--- src/rtl/mdu_ctrl.sv ---
// mdu_ctrl: multiply/divide controller for the EX stage. It owns the HI/LO
// registers and stalls EX while a multiply or divide is in flight.
// It runs two kinds of operation:
// - a multi-cycle multiply whose product is registered in the start cycle;
// - a 32-iteration restoring divide, one quotient bit per cycle, MSB first.
//
// Parameter:
//   MUL_LAT     multiply stall cycles after the start cycle (1..8)
//
// Ports:
//   clk         system clock
//   resetn      asynchronous active-low reset
//   ex_valid    EX holds a valid instruction
//   ex_adv      EX instruction leaves EX at this edge
//   flush       cancel the EX instruction and any operation in flight
//   mult, div   multiply / divide instruction in EX
//   mdsign      1: signed multiply or divide
//   hilowen     {mthi, mtlo} write enables (used when mult=div=0)
//   hiloren     2'b10 reads HI, 2'b01 reads LO
//   rega, regb  GPR[rs], GPR[rt] operands
//   stall       hold EX; the operation has not finished
//   busy        controller is not idle
//   hilo_rdata  selected HI/LO value, 0 when no read is selected
//
// Build option: defining MDU_DIV_ZERO_FAST_EN lets a divide by zero finish
// in the start cycle, with LO=0xFFFFFFFF and HI=rega.
module mdu_ctrl #(
   parameter int MUL_LAT = 2
) (
   input  logic        clk,
   input  logic        resetn,
   input  logic        ex_valid,
   input  logic        ex_adv,
   input  logic        flush,
   input  logic        mult,
   input  logic        div,
   input  logic        mdsign,
   input  logic [1:0]  hilowen,
   input  logic [1:0]  hiloren,
   input  logic [31:0] rega,
   input  logic [31:0] regb,
   output logic        stall,
   output logic        busy,
   output logic [31:0] hilo_rdata
);

`ifdef MDU_DIV_ZERO_FAST_EN
   localparam bit DIV_ZERO_FAST = 1'b1;
`else
   localparam bit DIV_ZERO_FAST = 1'b0;
`endif

   typedef enum logic [2:0] {IDLE, MUL, DIV, FIX, DONE} state_t;

   state_t      state_reg, state_next;
   logic [4:0]  cnt_reg;
   logic [63:0] prod_reg;
   logic [31:0] hi_reg, lo_reg;
   logic [31:0] quo_reg;      // dividend shifts out of the top, quotient bits enter at the bottom
   logic [31:0] dvs_reg;
   logic [31:0] rem_reg;
   logic        neg_q_reg, neg_r_reg;

   logic        start, mt_wr, div_zero_fast;
   logic [63:0] a_ext, b_ext;
   logic        a_neg, b_neg;
   logic [31:0] a_abs, b_abs;
   logic [32:0] trial, diff;
   logic        q_bit;

   assign start = ex_valid & (mult | div) & ~flush & (state_reg == IDLE);
   assign mt_wr = (state_reg == IDLE) & ex_valid & ex_adv & ~flush & ~mult & ~div;
   assign div_zero_fast = DIV_ZERO_FAST & (regb == 32'd0);

   // Gated by resetn so EX is never held while the controller is in reset.
   assign stall = resetn & ex_valid & (mult | div) & ~flush & (state_reg != DONE);
   assign busy  = (state_reg != IDLE);

   always_comb begin
      hilo_rdata = 32'd0;
      case (hiloren)
         2'b10:   hilo_rdata = hi_reg;
         2'b01:   hilo_rdata = lo_reg;
         default: hilo_rdata = 32'd0;
      endcase
   end

   // Extending the operands to 64 bits makes the low 64 bits of a single
   // product correct for both signed and unsigned multiplies.
   assign a_ext = mdsign ? {{32{rega[31]}}, rega} : {32'd0, rega};
   assign b_ext = mdsign ? {{32{regb[31]}}, regb} : {32'd0, regb};

   assign a_neg = mdsign & rega[31];
   assign b_neg = mdsign & regb[31];
   assign a_abs = a_neg ? (~rega + 32'd1) : rega;
   assign b_abs = b_neg ? (~regb + 32'd1) : regb;

   // Restoring step: the partial remainder stays below the divisor, so the
   // trial value fits in 33 bits and bit 32 of the difference is the borrow.
   // A zero divisor never borrows, which yields an all-ones quotient and a
   // remainder equal to the dividend.
   assign trial = {rem_reg, quo_reg[31]};
   assign diff  = trial - {1'b0, dvs_reg};
   assign q_bit = ~diff[32];

   always_ff @(posedge clk or negedge resetn) begin
      if (!resetn) state_reg <= IDLE;
      else         state_reg <= state_next;
   end

   always_comb begin
      state_next = state_reg;
      case (state_reg)
         IDLE: begin
            if (start) begin
               if (mult)               state_next = MUL;
               else if (div_zero_fast) state_next = DONE;
               else                    state_next = DIV;
            end
         end
         MUL:  if (cnt_reg == 5'd0) state_next = DONE;
         DIV:  if (cnt_reg == 5'd0) state_next = FIX;
         FIX:  state_next = DONE;
         DONE: if (ex_adv || !ex_valid) state_next = IDLE;
         default: state_next = IDLE;
      endcase
      if (flush) state_next = IDLE;
   end

   always_ff @(posedge clk or negedge resetn) begin
      if (!resetn) begin
         cnt_reg   <= 5'd0;
         prod_reg  <= 64'd0;
         hi_reg    <= 32'd0;
         lo_reg    <= 32'd0;
         quo_reg   <= 32'd0;
         dvs_reg   <= 32'd0;
         rem_reg   <= 32'd0;
         neg_q_reg <= 1'b0;
         neg_r_reg <= 1'b0;
      end else begin
         case (state_reg)
            IDLE: begin
               if (start) begin
                  if (mult) begin
                     prod_reg <= a_ext * b_ext;
                     cnt_reg  <= 5'(MUL_LAT - 1);
                  end else if (div_zero_fast) begin
                     lo_reg <= 32'hFFFF_FFFF;
                     hi_reg <= rega;
                  end else begin
                     quo_reg   <= a_abs;
                     dvs_reg   <= b_abs;
                     rem_reg   <= 32'd0;
                     neg_q_reg <= a_neg ^ b_neg;
                     neg_r_reg <= a_neg;
                     cnt_reg   <= 5'd31;
                  end
               end else if (mt_wr) begin
                  if (hilowen[1]) hi_reg <= rega;
                  if (hilowen[0]) lo_reg <= rega;
               end
            end
            MUL: begin
               if (cnt_reg == 5'd0) begin
                  if (!flush) begin
                     hi_reg <= prod_reg[63:32];
                     lo_reg <= prod_reg[31:0];
                  end
               end else begin
                  cnt_reg <= cnt_reg - 5'd1;
               end
            end
            DIV: begin
               rem_reg <= q_bit ? diff[31:0] : trial[31:0];
               quo_reg <= {quo_reg[30:0], q_bit};
               if (cnt_reg != 5'd0) cnt_reg <= cnt_reg - 5'd1;
            end
            FIX: begin
               if (!flush) begin
                  lo_reg <= neg_q_reg ? (~quo_reg + 32'd1) : quo_reg;
                  hi_reg <= neg_r_reg ? (~rem_reg + 32'd1) : rem_reg;
               end
            end
            default: ;
         endcase
      end
   end

endmodule

--- config.mk ---
export PLATFORM = asap7
export DESIGN_NAME = mdu_ctrl
export DESIGN_NICKNAME = d
export VERILOG_FILES = /design/src/rtl/mdu_ctrl.sv
export SDC_FILE = /design/constraint.sdc
export NUM_CORES = 2
export LEC_CHECK = 0
export BUFFER_PORTS_ARGS = -buffer_cell BUFx2_ASAP7_75t_R
export CAP_MARGIN = 25
export CORE_MARGIN = 1
export CORE_UTILIZATION = 45
export CORNER = BC
export CTS_CLUSTER_DIAMETER = 5
export DETAILED_ROUTE_END_ITERATION = 8
export SLEW_MARGIN = 20
export SYNTH_ARGS = -nofsm -noshare
export SYNTH_HDL_FRONTEND = slang
export SYNTH_SLANG_ARGS = --single-unit
--- constraint.sdc ---
# times in ps, capacitances in fF
create_clock -name clk -period 3300 [get_ports clk]
set_clock_uncertainty 20 [all_clocks]
set_input_delay 660 -clock clk [delete_from_list [all_inputs] [get_ports clk]]
set_output_delay 660 -clock clk [all_outputs]
set_load 3 [all_outputs]
# ---- After elaboration in Yosys (flattened, before gate mapping)
# Index checks and enable logic that the tools add are counted.
# W data, S select, Z words.
dict set report classes {
  mux 40
  multipliers 1
  reduce_logical 16
  bitwise 24
  n_eq_ne 22
  add_sub_neg 6
}
# operator count
set op_table {}
lappend op_table {{$mux W32} 21}
lappend op_table {{$pmux W32 S2} 3}
lappend op_table {{$pmux W32 S3} 2}
lappend op_table {{$add A32 B1 Y32 const B} 4}
lappend op_table {{$mux W64} 2}
lappend op_table {{$not A32 Y32} 4}
lappend op_table {{$mul A64 B64 Y64} 1}
lappend op_table {{$sub A33 B32 Y33} 1}
lappend op_table {{$ne A2 B2 Y1 const B} 11}
lappend op_table {{$mux W5} 4}
lappend op_table {{$mux W3} 5}
lappend op_table {{$ne A3 B3 Y1 const B} 5}
lappend op_table {{$pmux W3 S5} 1}
lappend op_table {{$pmux W5 S3} 1}
lappend op_table {{$and A1 B1 Y1} 14}
lappend op_table {{$reduce_and A7 Y1} 2}
lappend op_table {{$reduce_and A3 Y1} 3}
lappend op_table {{$reduce_bool A3 Y1} 3}
lappend op_table {{$reduce_and A4 Y1} 2}
lappend op_table {{$eq A3 B2 Y1 const B} 2}
lappend op_table {{$logic_not A5 Y1} 1}
lappend op_table {{$reduce_bool A5 Y1} 1}
lappend op_table {{$sub A5 B1 Y5 const B} 1}
lappend op_table {{$not A1 Y1} 4}
lappend op_table {{11 further kinds} 11}
dict set report totals {
  output_inout_bits 34
  input_bits 76
  word_cells 119
  ff_bits 234
}

# ---- Longest topological paths before layout
dict set report logic_depth {
  ltp_word 9
  mapped_depth 39
  depth_no_buf 33
}

# ---- Least setup slack after synthesis
# OpenSTA, ideal clock, no wires.
dict set report synth_timing {
  path_kind {input to register}
  startpoint {input mdsign}
  endpoint {register prod_reg[59]}
  arrival_time_ps 1605.1
  path_buffers 6
  slack_ps 1660.2
  required_ps 3265.3
  path_stages 35
  cell_sequence {BUFx2 -> BUFx2 -> BUFx2 -> BUFx2 -> BUFx2 -> AND3x1 -> INVx1 -> FAx1 -> FAx1 -> BUFx2 -> XNOR2x2 -> INVx1 -> FAx1 -> INVx1 -> FAx1 -> INVx1 -> FAx1 -> INVx1 -> FAx1 -> INVx1 -> FAx1 -> INVx1 -> FAx1 -> INVx1 -> FAx1 -> XOR2x2 -> AND2x2 -> AND3x1 -> AND3x1 -> OA211x2 -> OR3x1 -> AO21x1 -> AOI21x1 -> XNOR2x2 -> OA21x2}
}
dict set report synth_via {
  elab_chain_len 2
  elab_cells_between_ends 3
}
# item line_no
set synth_lines {}
lappend synth_lines {{start: declaration} 37} ;# input logic mdsign,
lappend synth_lines {{$mux W64 (on tied branches)} {90, 91}}
lappend synth_lines {{$mul A64 B64 Y64 *} 146} ;# prod_reg <= a_ext * b_ext;
lappend synth_lines {{end signal: assignment} 146}
lappend synth_lines {{end: declaration} 57} ;# logic [63:0] prod_reg;
# Mark *: on every way between the ends. The rest lies on a longest branch, timed or not.
# A chain may end at the register's enable or synchronous reset.

# ---- Worst setup path after layout
dict set report layout_timing {
  startpoint {input rega[31]}
  endpoint {register prod_reg[59]}
}
dict set report layout_via {
  elab_chain_len 2
}
# item line_no
set layout_lines {}
lappend layout_lines {{start: declaration} 40} ;# input logic [31:0] rega,
lappend layout_lines {{$mux W64} 90} ;# assign a_ext = mdsign ? {{32{rega[31]}}, rega} : {32'd0, rega};
lappend layout_lines {{$mul A64 B64 Y64} 146}
# Every way passes these cells.

==> metrics.txt <==
status=finished, final reports clean; CTS Hold Bufs=0; final setup fails=0; DR iter-0 viols=1639; Syn Inst Count=8023; Max-Slew Margin vs Limit=21.5%; Final ANT Viol Nets=0; DRT Wirelength=24.1 mm; min cycle time layout=1698 ps; Required @ worst endpoint=3332 ps; Syn-to-layout area delta=2.86%; Netlist Area Pre-Place=899 um^2; DIE HEIGHT=46.7 um; Slew @ Worst Pin=251 ps; FP Rows=165; drt pass-1 iters=6; worst r2r dst=rem_reg[1]; Worst Setup Start Kind=input pin; crit path capture type=flip-flop; #FFs+latches synth=234; r2r setup slk=2693 ps; worst hold path class=reg -> reg; setup TNS=0 ps; max reg flops=64; DR vias/cell=7.54; global-route wire length before repair=35.9 mm; CP Class=in -> reg; Initial Util=45.2%; RD Place Congestion=0.628; Worst-path clk slew=10 ps; Residual DRC=0; Post-DP HPWL=19.2 mm; Die Wd=46.7 um; final count of hold timing violations=0; Synth async-reset ratio=100%; post-synthesis sequential area ratio=9.86%; Clock Sinks=234; setup bufs post-CTS=0; CTS max path bufs=3; Hold Crit Depth=1; post-synthesis cell type count=39; Placed Cells=8428; Core Util, Final=46.5%; largest net degree at the start of global routing=88; vias in the first global route=59600; root buf cell=BUFx16f; WHS Endpoint=cnt_reg[3]; Resized cells post-CTS=0; Die Area=2180 um^2; most frequent cells in the layout=INVx1, FAx1, AND2x2; proportion of layout cells with a drive suffix above 1=34.9%; IO Port Bufs=109; clock tree from TritonCTS=built; unrepaired setup endpoints after global routing=no; GRT Util Overall=13.4%; diodes inserted=0; max cap viols=0; Syn Area/Cell=0.112 um^2; Fmax achieved=0.589 GHz; hold_sp=cnt_reg[3]; final non-filler cell total=8488; Post-layout nets=9374; crit path DAT=1730 ps; io pins=110; vias post-DR=64000; # fillers=10600; grt total ovfl=0; leading cell type in the layout, fill and taps excluded=INVx1; core area=1990 um^2; total CTS buffers=31; CP max FO=24; yosys warns=1; H-tree depth=1; DR WL/cell=2.84 um; Slew Viols, Final=0; R2R cell count=16; clock latency on the worst-skew pair=71 ps; fin crit share=51.5%; ys flop type=DFFASRHQNx1; RR Startpoint=rem_reg[0]
-- layout make-up --
| cell class | count | area [um^2] | share of cell area, % |
|---|---|---|---|
| Clock inverter | 24 | 5.51 | 0.596 |
| Timing Repair Buffer | 180 | 14.6 | 1.58 |
| Clock buffer | 34 | 13.9 | 1.50 |
| Sequential cell | 234 | 88.7 | 9.59 |
| Multi-Input combinational cell | 5062 | 679 | 73.4 |
| Tap cell | 413 | 12.0 | 1.30 |
| Tie cell | 234 | 10.2 | 1.11 |
| Inverter | 2307 | 101 | 10.9 |
-- Yosys cell counts, types with 2 or more instances --
master / n / area share [%]
INVx1: 2307 / 11
FAx1: 1248 / 28
AND2x2: 1114 / 11
XNOR2x2: 557 / 9.9
BUFx2: 417 / 3.4
NAND2x1: 308 / 3.0
XOR2x2: 243 / 4.3
OA21x2: 239 / 2.7
DFFASRHQNx1: 234 / 9.9
AO21x1: 218 / 2.1
MAJx2: 202 / 2.9
NOR2x1: 143 / 1.4
AND3x1: 118 / 1.1
OR2x2: 113 / 1.1
OR3x1: 85 / 0.83
OA211x2: 71 / 0.92
OAI21x1: 69 / 0.89
AOI21x1: 65 / 0.84
AO32x1: 41 / 0.53
OAI22x1: 36 / 0.58
AND4x1: 30 / 0.34
AO221x1: 28 / 0.45
NAND3x1: 27 / 0.48
AO222x2: 23 / 0.45
OR4x1: 17 / 0.19
AND5x1: 14 / 0.18
AOI211x1: 9 / 0.18
AO22x1: 7 / 0.10
NOR3x1: 7 / 0.12
AOI22x1: 6 / 0.097
OA22x2: 5 / 0.081
OA31x2: 5 / 0.12
OR5x1: 5 / 0.065
AO211x2: 4 / 0.10
AOI221x1: 3 / 0.068
BUFx3: 2 / 0.019
-- worst max-delay path: stages --
cell and delay [ps]:
BUFx2 23, AND3x1 40, INVx1 12, FAx1 51, FAx1 136, XNOR2x2 42
FAx1 123, INVx1 82, FAx1 70, FAx1 38, INVx1 17, FAx1 31
INVx1 14, FAx1 31, INVx1 15, FAx1 31, INVx1 14, FAx1 74
OR2x2 34, MAJx2 22, OA21x2 19, MAJx2 20, MAJx2 20, INVx1 8
AOI21x1 14, XNOR2x2 25, OA21x2 14
-- per-stage QoR --
stage	area, um^2	hold slack [ps]	setup WS [ps]
floorplan	910	16.5	1660
global placement	905	17.3	1546
detailed placement	905	18.0	1545
CTS	925	18.2	1618
global route	925	19.6	1566
finish	925	18.3	1602
-- how the worst max path moves through the flow --
| stage | startpoint | endpoint | slack, ps | cells past startpoint |
|---|---|---|---|---|
| after floorplan | mdsign | prod_reg[59] | 1660 | 35 |
| after global placement | regb[1] | prod_reg[59] | 1546 | 28 |
| after detailed placement | regb[1] | prod_reg[59] | 1545 | 28 |
| after CTS | regb[1] | prod_reg[59] | 1618 | 28 |
| after global routing | regb[1] | prod_reg[59] | 1566 | 28 |
| final | rega[31] | prod_reg[59] | 1602 | 27 |
-- metal layers --
metal  track usage (%)  wire (um)  up-vias
M1                   -          -    20500
M2                31.1       8030    38500
M3                28.6      12400     4702
M4                3.52       3170      366
M5                1.77        525        2
M6                   0          0        0
M7                   0          0        -
-- cell families after synthesis --
family | after synthesis | share of synthesized area [%]
xor+xnor | 801 | 14.3
compound gates | 830 | 10.3
other cells | 1 | 0.00486
flops | 234 | 9.86
buf+inv | 2726 | 14.6
simple gates | 1981 | 19.7
fa+ha+maj | 1450 | 31.3
Power is not shown: default switching activity piles up to over one toggle a cycle in this logic, so the estimate is an artifact.
